$ cat src/rtl/mac_carry_normalize.sv
// Carry normalizer behind the 27x27 MAC. It adds the running carry to each
// column sum, emits one limb per column and then flushes the residual carry.
module mac_carry_normalize #(
    parameter int limb_width = 27,
    parameter int i_width    = 64,
    parameter int idx_width  = 8
) (
    input  logic                  clk,
    input  logic                  aclr_n,
    input  logic [i_width-1:0]    col_data,
    input  logic                  col_valid,
    input  logic                  col_last,
    output logic                  col_ready,
    output logic [limb_width-1:0] limb_data,
    output logic [idx_width-1:0]  limb_idx,
    output logic                  limb_valid,
    output logic                  limb_last,
    input  logic                  limb_ready
);

    localparam int c_width     = i_width + 1 - limb_width;
    localparam int flush_limbs = (c_width + limb_width - 1) / limb_width;
    localparam int fc_width    = (flush_limbs > 1) ? $clog2(flush_limbs) : 1;

    typedef enum logic {RUN, FLUSH} state_t;

    state_t               state;
    logic [c_width-1:0]   carry;
    logic [fc_width-1:0]  flush_cnt;
    logic [idx_width-1:0] next_idx;

    logic [i_width:0] acc;
    logic             out_free;
    logic             col_take;
    logic             flush_take;
    logic             flush_final;

    always_comb begin
        out_free    = ~limb_valid | limb_ready;
        col_take    = col_valid & col_ready;
        flush_take  = (state == FLUSH) & out_free;
        acc         = {1'b0, col_data} + (i_width+1)'(carry);
        flush_final = (flush_cnt == fc_width'(flush_limbs - 1));
    end

    // Held low during reset so nothing upstream sees a spurious accept.
    assign col_ready = aclr_n & (state == RUN) & out_free;

    always_ff @(posedge clk or negedge aclr_n) begin
        if (!aclr_n) begin
            state      <= RUN;
            carry      <= '0;
            flush_cnt  <= '0;
            next_idx   <= '0;
            limb_data  <= '0;
            limb_idx   <= '0;
            limb_valid <= 1'b0;
            limb_last  <= 1'b0;
        end else begin
            if (col_take) begin
                limb_data  <= acc[limb_width-1:0];
                carry      <= acc[i_width:limb_width];
                limb_valid <= 1'b1;
                limb_last  <= 1'b0;
                limb_idx   <= next_idx;
                next_idx   <= next_idx + 1'b1;
                if (col_last) begin
                    state     <= FLUSH;
                    flush_cnt <= '0;
                end
            end else if (flush_take) begin
                limb_data  <= limb_width'(carry);
                carry      <= flush_final ? '0 : (carry >> limb_width);
                limb_valid <= 1'b1;
                limb_last  <= flush_final;
                limb_idx   <= next_idx;
                // The limb after a product's last limb restarts at index 0.
                next_idx   <= flush_final ? '0 : next_idx + 1'b1;
                flush_cnt  <= flush_cnt + 1'b1;
                if (flush_final)
                    state <= RUN;
            end else if (limb_ready) begin
                limb_valid <= 1'b0;
            end
        end
    end

endmodule
$ cat config.mk
export PLATFORM = ihp-sg13g2
export DESIGN_NAME = mac_carry_normalize
export DESIGN_NICKNAME = d
export VERILOG_FILES = /design/src/rtl/mac_carry_normalize.sv
export SDC_FILE = /design/constraint.sdc
export NUM_CORES = 1
export LEC_CHECK = 0
export BUFFER_PORTS_ARGS = -buffer_cell sg13g2_buf_2
export CORE_UTILIZATION = 59
export DETAILED_ROUTE_END_ITERATION = 10
export GPL_TIMING_DRIVEN = 0
export PLACE_DENSITY_LB_ADDON = 0.12
export SLEW_MARGIN = 20
export SYNTH_ARGS = -nofsm -noshare
export SYNTH_HDL_FRONTEND = slang
export SYNTH_SLANG_ARGS = --single-unit
$ cat constraint.sdc
create_clock -name clk -period 2.1 [get_ports clk]
set_clock_uncertainty 0.1 [all_clocks]
set_input_delay 0.105 -clock clk [delete_from_list [all_inputs] [get_ports clk]]
set_output_delay 0.105 -clock clk [all_outputs]
set_load 0.1 [all_outputs]
==> flow_metrics.env, run 1 <==
export IMPL_status="finished with violations"
export IMPL_failed_checks="max-fanout violations, negative setup slack"
export IMPL_vias_per_cell=6.42
export IMPL_diodes=0
export IMPL_synthesis_nets=970
export IMPL_netlist_area_um2=12300
export IMPL_drc=0
export IMPL_routedWlPerCell_um=27.4
export IMPL_clock_path_buffers=2
export IMPL_syn_to_final_growth_pct=25.9
export IMPL_dp_hpwl_um=23100
export IMPL_max_clock_freq_mhz=466
export IMPL_metal4WireLength_um=2550
export IMPL_max_cap_violations=0
export IMPL_metal2_length_um=15100
export IMPL_ys_seq_area_frac=0.339
export IMPL_synth_seq_cells=85
export IMPL_drtIter0Drc=553
export IMPL_track_usage=0.128
export IMPL_grtUsagemetal2=0.307
export IMPL_critPathCaptureType="flip-flop"
export IMPL_final_common_cell="buf_1"
export IMPL_synthCells=901
export IMPL_grt_pass1_wl_um=46400
export IMPL_grt_max_degree=17
export IMPL_wirelength_um=31500
export IMPL_hold_viol_final=0
export IMPL_routabilityCongestion=0.517
export IMPL_hold_depth=4
export IMPL_antenna_found_initial=0
export IMPL_path_clk_slew_ns=0.03
export IMPL_slowest_stage="dlygate4sd3_1"
export IMPL_finalCritPeriodShare=1.02
export IMPL_cts_buffers=17
export IMPL_synth_distinct_cells=39
export IMPL_layout_common_cells="144 x buf_1, 108 x buf_2, 98 x o21ai_1"
export IMPL_fp_dieW_um=179
export IMPL_die_area_um2=32100
export IMPL_hold_class="in -> reg"
export IMPL_io_pins=107
export IMPL_drv_slew=0
export IMPL_wl_metal3_um=13800
export IMPL_grt_pass1_vias=6902
export IMPL_cp_start_kind="primary input"
export IMPL_max_slew_margin_rel=0.872
export IMPL_period_needed_ns=2.15
export IMPL_portBuffers=84
export IMPL_cts_tree="built"
export IMPL_drv_fanout=1
export IMPL_rr_worst_depth=15
export IMPL_worst_pin_slew_ns=0.320
export IMPL_rsz0062_at_grt="true"
export IMPL_reg2reg_from="carry[14]"
export IMPL_ant_nets=0
export IMPL_ys_warn_count=1
export IMPL_num_rows=37
export IMPL_path_cells="dlygate4sd3_1 > buf_2 > a22oi_1 > o21ai_1 > buf_1 > a21o_1 > nand4_1 > nand3_1 > and4_2 > buf_8 > o21ai_1 > buf_1 > nand4_1 > nand3b_1 > xnor2_1 > o21ai_1"
export IMPL_core_area_um2=20100
export IMPL_power_density_nw_per_um2=596
export IMPL_layout_drive_gt1_share=0.172
export IMPL_nNetsFinal=1211
export IMPL_crit_path_max_incr_delay_ns=0.36
export IMPL_whs_endpoint="carry[2]"
export IMPL_critPathTopFamily="buffers and inverters"
export IMPL_grtUsagemetal3=0.206
export IMPL_critical_path_startpoint="col_data[0]"
export IMPL_ir_drop_mv=12.4
export IMPL_arrival_ns=2.22
export IMPL_regToRegSetupSlack_ns=-0.05
export IMPL_setup_tns_ns=-0.354
export IMPL_globalRouteOverflowTotal=0
export IMPL_num_tap_cells=0
export IMPL_critPathMostFrequentCell="o21ai_1"
export IMPL_cp_required_ns=2.17
export IMPL_min_from="col_data[29]"
export IMPL_die_y_um=179
export IMPL_root_buffer="buf_8"
export IMPL_clock_sinks=85
export IMPL_reg2reg_to="carry[7]"
export IMPL_crit_fanout=3
export IMPL_crit_buf_inv=5
export IMPL_htreeDepth=4
export IMPL_num_vias=7384
export IMPL_setup_viol=16
export IMPL_layout_setup_ws_ns=-0.0482
export IMPL_crit_type="in -> reg"
export IMPL_p_leak_nw=409
export IMPL_firstDrtPassIters=5
export IMPL_gr_usage_metal4=0.00954
export IMPL_grt_busiest_layer="Metal2"
export IMPL_finish_utilization=0.769
export IMPL_start_util=0.611
export IMPL_clkLatencyLatePin_ns=0.30
export IMPL_syn_area_per_cell_um2=13.6
[what timing repair did]
action | CTS | global route
hold buffers | 32 | 0
pin swaps | 27 | 50
endpoints found under the setup margin | 47 | 59
setup buffers | 35 | 39
resized for setup | 25 | 42
hold endpoints to repair | 33 | 0
[through the flow]
| stage | setup slack [ns] | std cells | instance area [um2] | hold WS (ns) | total power, mW |
|---|---|---|---|---|---|
| after floorplan | 0.0140 | 901 | 12300 | 0.102 | 6.16 |
| after global placement | -0.779 | 985 | 13000 | 0.172 | 6.99 |
| after detailed placement | -0.514 | 1037 | 13400 | 0.176 | 7.16 |
| after CTS | 0.00243 | 1129 | 15100 | 0.0114 | 9.00 |
| after global routing | -0.203 | 1151 | 15400 | 0.0191 | 9.62 |
| final | -0.0482 | 1151 | 15400 | 0.0339 | 9.21 |
[Yosys cell counts, drive strengths merged]
cell type | n | share of area
buf | 88 | 0.073
xnor2 | 33 | 0.039
a221oi | 23 | 0.027
or2 | 22 | 0.017
or3 | 6 | 0.0064
a22oi | 29 | 0.026
and4 | 5 | 0.0061
xor2 | 55 | 0.065
nor2 | 50 | 0.030
nand2 | 77 | 0.046
nand3b | 6 | 0.0062
a21o | 18 | 0.019
or4 | 1 | 0.0012
a21oi | 59 | 0.045
dlygate4sd2 | 1 | 0.0012
dfrbpq | 85 | 0.34
inv | 55 | 0.024
nand4 | 24 | 0.021
nor3 | 20 | 0.016
and3 | 19 | 0.020
nor2b | 4 | 0.0030
nand3 | 62 | 0.046
and2 | 39 | 0.029
mux2 | 6 | 0.0089
o21ai | 98 | 0.072
nand2b | 12 | 0.0089
nor4 | 4 | 0.0044
[worst register-to-register path, delay by kind of cell, from the launching register on]
kind | cells | stage delay [ns]
AO/OA/AOI/OAI | 2 | 0.15
XOR/XNOR | 2 | 0.22
buffers and inverters | 4 | 0.40
flip-flops | 1 | 0.20
AND/OR/NAND/NOR | 7 | 0.97
[cells by family (layout without fill, tap and decap cells)]
kind of cell / count (synthesis) / after routing / share of synthesized area
AOI/OAI and AO/OA: 227 / 227 / 0.189
DFF: 85 / 85 / 0.339
muxes: 6 / 6 / 0.00888
xor gates and xnor gates: 88 / 88 / 0.104
buffers and inverters: 144 / 394 / 0.0985
and+or+nand+nor: 351 / 351 / 0.260
[flip-flops by register name (all words and copies together) (netlist names)]
name / count
carry: 38
limb_data: 27
limb_idx: 8
next_idx: 8
flush_cnt: 1
limb_last: 1
limb_valid: 1
state: 1
[power by group]
part | switching [mW] | internal [mW]
logic | 2.73 | 1.46
clock network | 0.550 | 1.16
registers | 0.269 | 3.04
[cell type report]
type,instances,area [um2]
multi-input combinational,672,7000
fill,878,4630
sequential,85,4170
timing repair buffer,230,2320
buffer,81,840
clock buffer,17,749
inverter,55,299
clock inverter,11,59.9
[how the worst max path moves through the flow]
stage | slack, ns | cells past startpoint | end
2_1_floorplan | 0.01 | 11 | next_idx[7]
3_3_place_gp | -0.78 | 11 | next_idx[7]
3_5_place_dp | -0.51 | 15 | carry[22]
4_1_cts | 0.002 | 16 | carry[14]
5_1_grt | -0.20 | 15 | carry[34]
6_report | -0.05 | 16 | carry[7]
[layer usage]
layer | vias up | part of all wire
Metal5 | - | 0.0017
Metal4 | 10 | 0.081
Metal3 | 361 | 0.44
Metal2 | 3362 | 0.48
Metal1 | 3651 | -
Power figures use the tool's default switching activity.
==> run 2: changes to the inputs <==
Settings changed: CORE_UTILIZATION 59 to 53, MAX_ROUTING_LAYER set to Metal4.
==> flow_metrics.env, run 2 (synthesized netlist as in run 1, its figures left out) <==
export IMPL_layout_common_cells="147 x buf_1, 109 x buf_2, 98 x o21ai_1"
export IMPL_firstDrtPassIters=5
export IMPL_diodes=0
export IMPL_top_register="carry"
export IMPL_htreeDepth=4
export IMPL_crit_fanout=5
export IMPL_ir_drop_mv=12.2
export IMPL_drtIter0Drc=591
export IMPL_root_buffer="buf_8"
export IMPL_critical_path_startpoint="carry[4]"
export IMPL_reg2reg_from="carry[4]"
export IMPL_io_pins=107
export IMPL_setup_viol=23
export IMPL_portBuffers=84
export IMPL_cts_buffers=17
export IMPL_wirelength_um=31600
export IMPL_reg_largest_list="carry x38, limb_data x27"
export IMPL_num_vias=7321
export IMPL_worst_pin_slew_ns=0.315
export IMPL_routabilityCongestion=0.651
export IMPL_path_clk_slew_ns=0.03
export IMPL_layout_setup_ws_ns=-0.0916
export IMPL_ant_nets=0
export IMPL_critPathCaptureType="flip-flop"
export IMPL_num_tap_cells=0
export IMPL_core_area_um2=22400
export IMPL_layout_drive_gt1_share=0.170
export IMPL_grt_max_degree=17
export IMPL_reg2reg_to="carry[6]"
export IMPL_clkLatencyLatePin_ns=0.30
export IMPL_period_needed_ns=2.19
export IMPL_drc=0
export IMPL_routedWlPerCell_um=27.4
export IMPL_hold_viol_final=0
export IMPL_max_clock_freq_mhz=456
export IMPL_power_density_nw_per_um2=594
export IMPL_rr_worst_depth=13
export IMPL_die_area_um2=35000
export IMPL_dp_hpwl_um=23600
export IMPL_hold_depth=4
export IMPL_cp_start_kind="flip-flop"
export IMPL_globalRouteOverflowTotal=0
export IMPL_track_usage=0.166
export IMPL_antenna_found_initial=0
export IMPL_final_area_um2=15400
export IMPL_status="finished with violations"
export IMPL_clock_path_buffers=2
export IMPL_drv_fanout=1
export IMPL_max_slew_margin_rel=0.874
export IMPL_failed_checks="max-fanout violations, negative setup slack"
export IMPL_cp_required_ns=2.18
export IMPL_p_leak_nw=541
export IMPL_largest_reg_flops=38
export IMPL_final_common_cell="buf_1"
export IMPL_rsz0062_at_grt="true"
export IMPL_crit_path_end="carry[6]"
export IMPL_finalCritPeriodShare=1.04
export IMPL_grt_pass1_wl_um=47400
export IMPL_arrival_ns=2.27
export IMPL_hold_class="in -> reg"
export IMPL_syn_to_final_growth_pct=25.6
export IMPL_finalPower_mw=9.15
export IMPL_nNetsFinal=1213
export IMPL_regToRegSetupSlack_ns=-0.09
export IMPL_die_y_um=187
export IMPL_vias_per_cell=6.35
export IMPL_max_cap_violations=0
export IMPL_placed_area_um2=13400
export IMPL_clock_sinks=85
export IMPL_start_util=0.549
export IMPL_cts_tree="built"
export IMPL_crit_type="reg -> reg"
export IMPL_num_rows=39
export IMPL_drv_slew=0
export IMPL_grt_pass1_vias=6920
export IMPL_fp_dieW_um=187
-- run 2: cell count changes in the layout (fill, tap and decap cells not counted) --
cell           delta
a21o_1            +1
a21o_2            -1
a21oi_1           -3
a21oi_2           +3
and3_1            +1
and3_2            -1
buf_1             +3
buf_16            -1
buf_2             +1
buf_8             -2
dlygate4sd3_1     +1
nor3_1            +1
nor3_2            -1
-- run 2: critical path: stages (launching register included) --
cell      delay (ns)
dfrbpq_1        0.18
buf_8           0.08
and2_2          0.09
a221oi_1        0.13
a221oi_1        0.17
o21ai_1         0.22
nand4_1         0.22
and4_2          0.18
buf_1           0.09
o21ai_1         0.13
nand3_1         0.15
o21ai_1         0.15
xor2_1          0.13
o21ai_1         0.07
-- run 2: area by class of cell --
type                       instances  area (um2)
inverter                          55         299
clock inverter                    11        59.9
multi-input combinational        672        7010
fill                            1120        6960
sequential                        85        4170
buffer                            82         833
timing repair buffer             231        2280
clock buffer                      17         749
-- run 2: routing by layer --
layer	wire, um	share of wire	up-vias	global-route usage
Metal2	15300	0.48	3321	0.295
Metal3	13800	0.44	346	0.190
Metal1	-	-	3654	-
Metal5	0	0	-	-
Metal4	2450	0.077	0	0.00667
-- run 2: repair_timing --
action,in CTS,in global routing
hold endpoints to repair,31,0
gates resized for setup,24,34
pin swaps,28,47
setup buffers,32,35
hold buffers,33,0
endpoints found under the setup margin,47,44
cloned,0,0
-- run 2: worst min path at each step --
stage	from	to
after floorplan	aclr_n	carry[0]
after global placement	limb_idx[2]	limb_idx[2]
after detailed placement	limb_idx[6]	limb_idx[6]
after CTS	col_data[25]	limb_data[25]
after global routing	col_data[8]	limb_data[8]
final	col_data[25]	limb_data[25]
-- run 2: stage by stage --
| stage | hold WS (ns) | util | setup TNS [ns] | setup WS (ns) | instances |
|---|---|---|---|---|---|
| finish | 0.0184 | 0.689 | -0.857 | -0.0916 | 1153 |
| global route | 0.0228 | 0.689 | -5.91 | -0.250 | 1153 |
| CTS | 0.00216 | 0.673 | 0 | 0.00512 | 1125 |
| detailed placement | 0.177 | 0.599 | -16.32 | -0.549 | 1036 |
| global placement | 0.172 | 0.583 | -41.93 | -0.846 | 985 |
| floorplan | 0.102 | - | 0 | 0.0140 | 901 |
-- run 2: where the power goes --
part	switching, mW	total, mW	internal (mW)
registers	0.255	3.29	3.04
logic	2.71	4.15	1.44
clock network	0.548	1.70	1.16
total	3.51	9.15	5.64
==> run 3: changes to the inputs <==
Settings changed: CORE_UTILIZATION 53 to 59, CTS_CLUSTER_SIZE set to 6.
==> flow_metrics.env, run 3 (synthesized netlist as in run 1, its figures left out) <==
export IMPL_status="finished with violations"
export IMPL_failed_checks="max-fanout violations, negative setup slack"
export IMPL_grt_pass1_vias=6931
export IMPL_syn_to_final_growth_pct=25.5
export IMPL_ant_nets=0
export IMPL_die_y_um=179
export IMPL_metal2_length_um=14900
export IMPL_period_needed_ns=2.16
export IMPL_worst_pin_slew_ns=0.296
export IMPL_core_area_um2=20100
export IMPL_reg2reg_from="carry[14]"
export IMPL_pre_cts_ws_ns=-0.514
export IMPL_reg2reg_to="carry[7]"
export IMPL_antenna_found_initial=0
export IMPL_rr_worst_depth=16
export IMPL_clock_sinks=85
export IMPL_root_buffer="buf_8"
export IMPL_routedWlPerCell_um=27.3
export IMPL_crit_type="in -> reg"
export IMPL_power_density_nw_per_um2=597
export IMPL_placed_area_um2=13400
export IMPL_drc=0
export IMPL_vias_per_cell=6.43
export IMPL_diodes=0
export IMPL_grt_max_degree=17
export IMPL_layout_drive_gt1_share=0.168
export IMPL_wirelength_um=31400
export IMPL_crit_path_max_incr_delay_ns=0.38
export IMPL_num_tap_cells=0
export IMPL_wl_metal3_um=13800
export IMPL_rsz0062_at_grt="true"
export IMPL_track_usage=0.177
export IMPL_hold_viol_final=0
export IMPL_hold_class="in -> reg"
export IMPL_path_cells="dlygate4sd3_1 > buf_8 > xnor2_1 > nor4_2 > buf_2 > buf_8 > nand4_1 > a21o_2 > nand4_1 > and4_2 > buf_8 > o21ai_1 > buf_1 > nand4_1 > nand3b_1 > xnor2_1 > o21ai_1"
export IMPL_portBuffers=84
export IMPL_critical_path_startpoint="col_data[14]"
export IMPL_clkLatencyLatePin_ns=0.30
export IMPL_setup_tns_ns=-0.377
export IMPL_largest_reg_flops=38
export IMPL_final_area_um2=15400
export IMPL_ir_drop_mv=12.4
export IMPL_critPathCaptureType="flip-flop"
export IMPL_drtIter0Drc=613
export IMPL_metal4WireLength_um=2750
export IMPL_drv_fanout=1
export IMPL_max_slew_margin_rel=0.882
export IMPL_globalRouteOverflowTotal=0
export IMPL_cts_tree="built"
export IMPL_layout_common_cells="143 x buf_1, 108 x buf_2, 98 x o21ai_1"
export IMPL_cts_buffers=17
export IMPL_max_clock_freq_mhz=463
export IMPL_p_leak_nw=408
export IMPL_reg_largest_list="carry x38, limb_data x27"
export IMPL_setup_viol=17
export IMPL_clock_path_buffers=2
export IMPL_arrival_ns=2.23
export IMPL_io_pins=107
export IMPL_cp_required_ns=2.17
export IMPL_hold_ws_ns=0.0310
export IMPL_max_cap_violations=0
export IMPL_path_clk_slew_ns=0.03
export IMPL_slowest_stage="dlygate4sd3_1"
export IMPL_final_common_cell="buf_1"
export IMPL_drv_slew=0
export IMPL_fillers=893
export IMPL_layout_setup_ws_ns=-0.0577
export IMPL_firstDrtPassIters=5
export IMPL_grt_pass1_wl_um=46500
export IMPL_routabilityCongestion=0.641
export IMPL_num_rows=37
export IMPL_htreeDepth=4
export IMPL_num_vias=7391
export IMPL_crit_path_end="carry[7]"
export IMPL_crit_fanout=6
export IMPL_nNetsFinal=1210
export IMPL_top_register="carry"
export IMPL_dp_hpwl_um=23100
export IMPL_cp_start_kind="primary input"
export IMPL_finalCritPeriodShare=1.03
export IMPL_die_area_um2=32100
export IMPL_fp_dieW_um=179
export IMPL_start_util=0.611
export IMPL_regToRegSetupSlack_ns=-0.05
run 3: worst min-delay path by stage:
stage,end,slack (ns),from,cells past startpoint
6_report,limb_data[2],0.03,col_data[2],4
5_1_grt,carry[2],0.02,col_data[29],4
4_1_cts,carry[2],0.01,col_data[29],4
3_5_place_dp,limb_idx[2],0.18,limb_idx[2],2
3_3_place_gp,limb_idx[2],0.17,limb_idx[2],2
2_1_floorplan,carry[0],0.10,aclr_n,0
run 3: power breakdown:
part,internal [mW],switching [mW],total [mW]
logic,1.46,2.73,4.19
registers,3.04,0.267,3.31
clock network,1.16,0.550,1.71
run 3: worst max-delay path, delay by kind of cell:
family | cells | cell delay [ns]
AO/OA/AOI/OAI | 3 | 0.34
XOR/XNOR | 2 | 0.22
buffers and inverters | 6 | 0.86
AND/OR/NAND/NOR | 6 | 0.71
run 3: per-layer routing:
| layer | up-vias | share of wire | track usage |
|---|---|---|---|
| Metal5 | - | 0 | - |
| Metal4 | 0 | 0.088 | 0.0105 |
| Metal3 | 399 | 0.44 | 0.206 |
| Metal2 | 3336 | 0.47 | 0.307 |
| Metal1 | 3656 | - | - |
run 3: timing repair:
| item | in CTS | in global routing |
|---|---|---|
| pin swaps | 27 | 48 |
| cloned | 0 | 0 |
| resized for setup | 25 | 36 |
| hold buffers | 32 | 0 |
| setup buffers | 35 | 38 |
| hold endpoints to repair | 33 | 0 |
| endpoints found under the setup margin | 47 | 59 |
run 3: area by class of cell:
cell class                      instances  area (um2)  share of cell area
Multi-Input combinational cell        672        6990               0.454
Sequential cell                        85        4170               0.271
Timing Repair Buffer                  229        2290               0.148
Buffer                                 81         840              0.0546
Clock buffer                           17         749              0.0487
Inverter                               55         299              0.0194
Clock inverter                         11        59.9             0.00389
run 3: through the flow:
stage | cells | utilization | power (mW)
3_3_place_gp | 985 | 0.649 | 6.99
2_1_floorplan | 901 | - | 6.16
5_1_grt | 1150 | 0.767 | 9.62
4_1_cts | 1129 | 0.751 | 9.00
6_report | 1150 | 0.767 | 9.20
3_5_place_dp | 1037 | 0.668 | 7.16
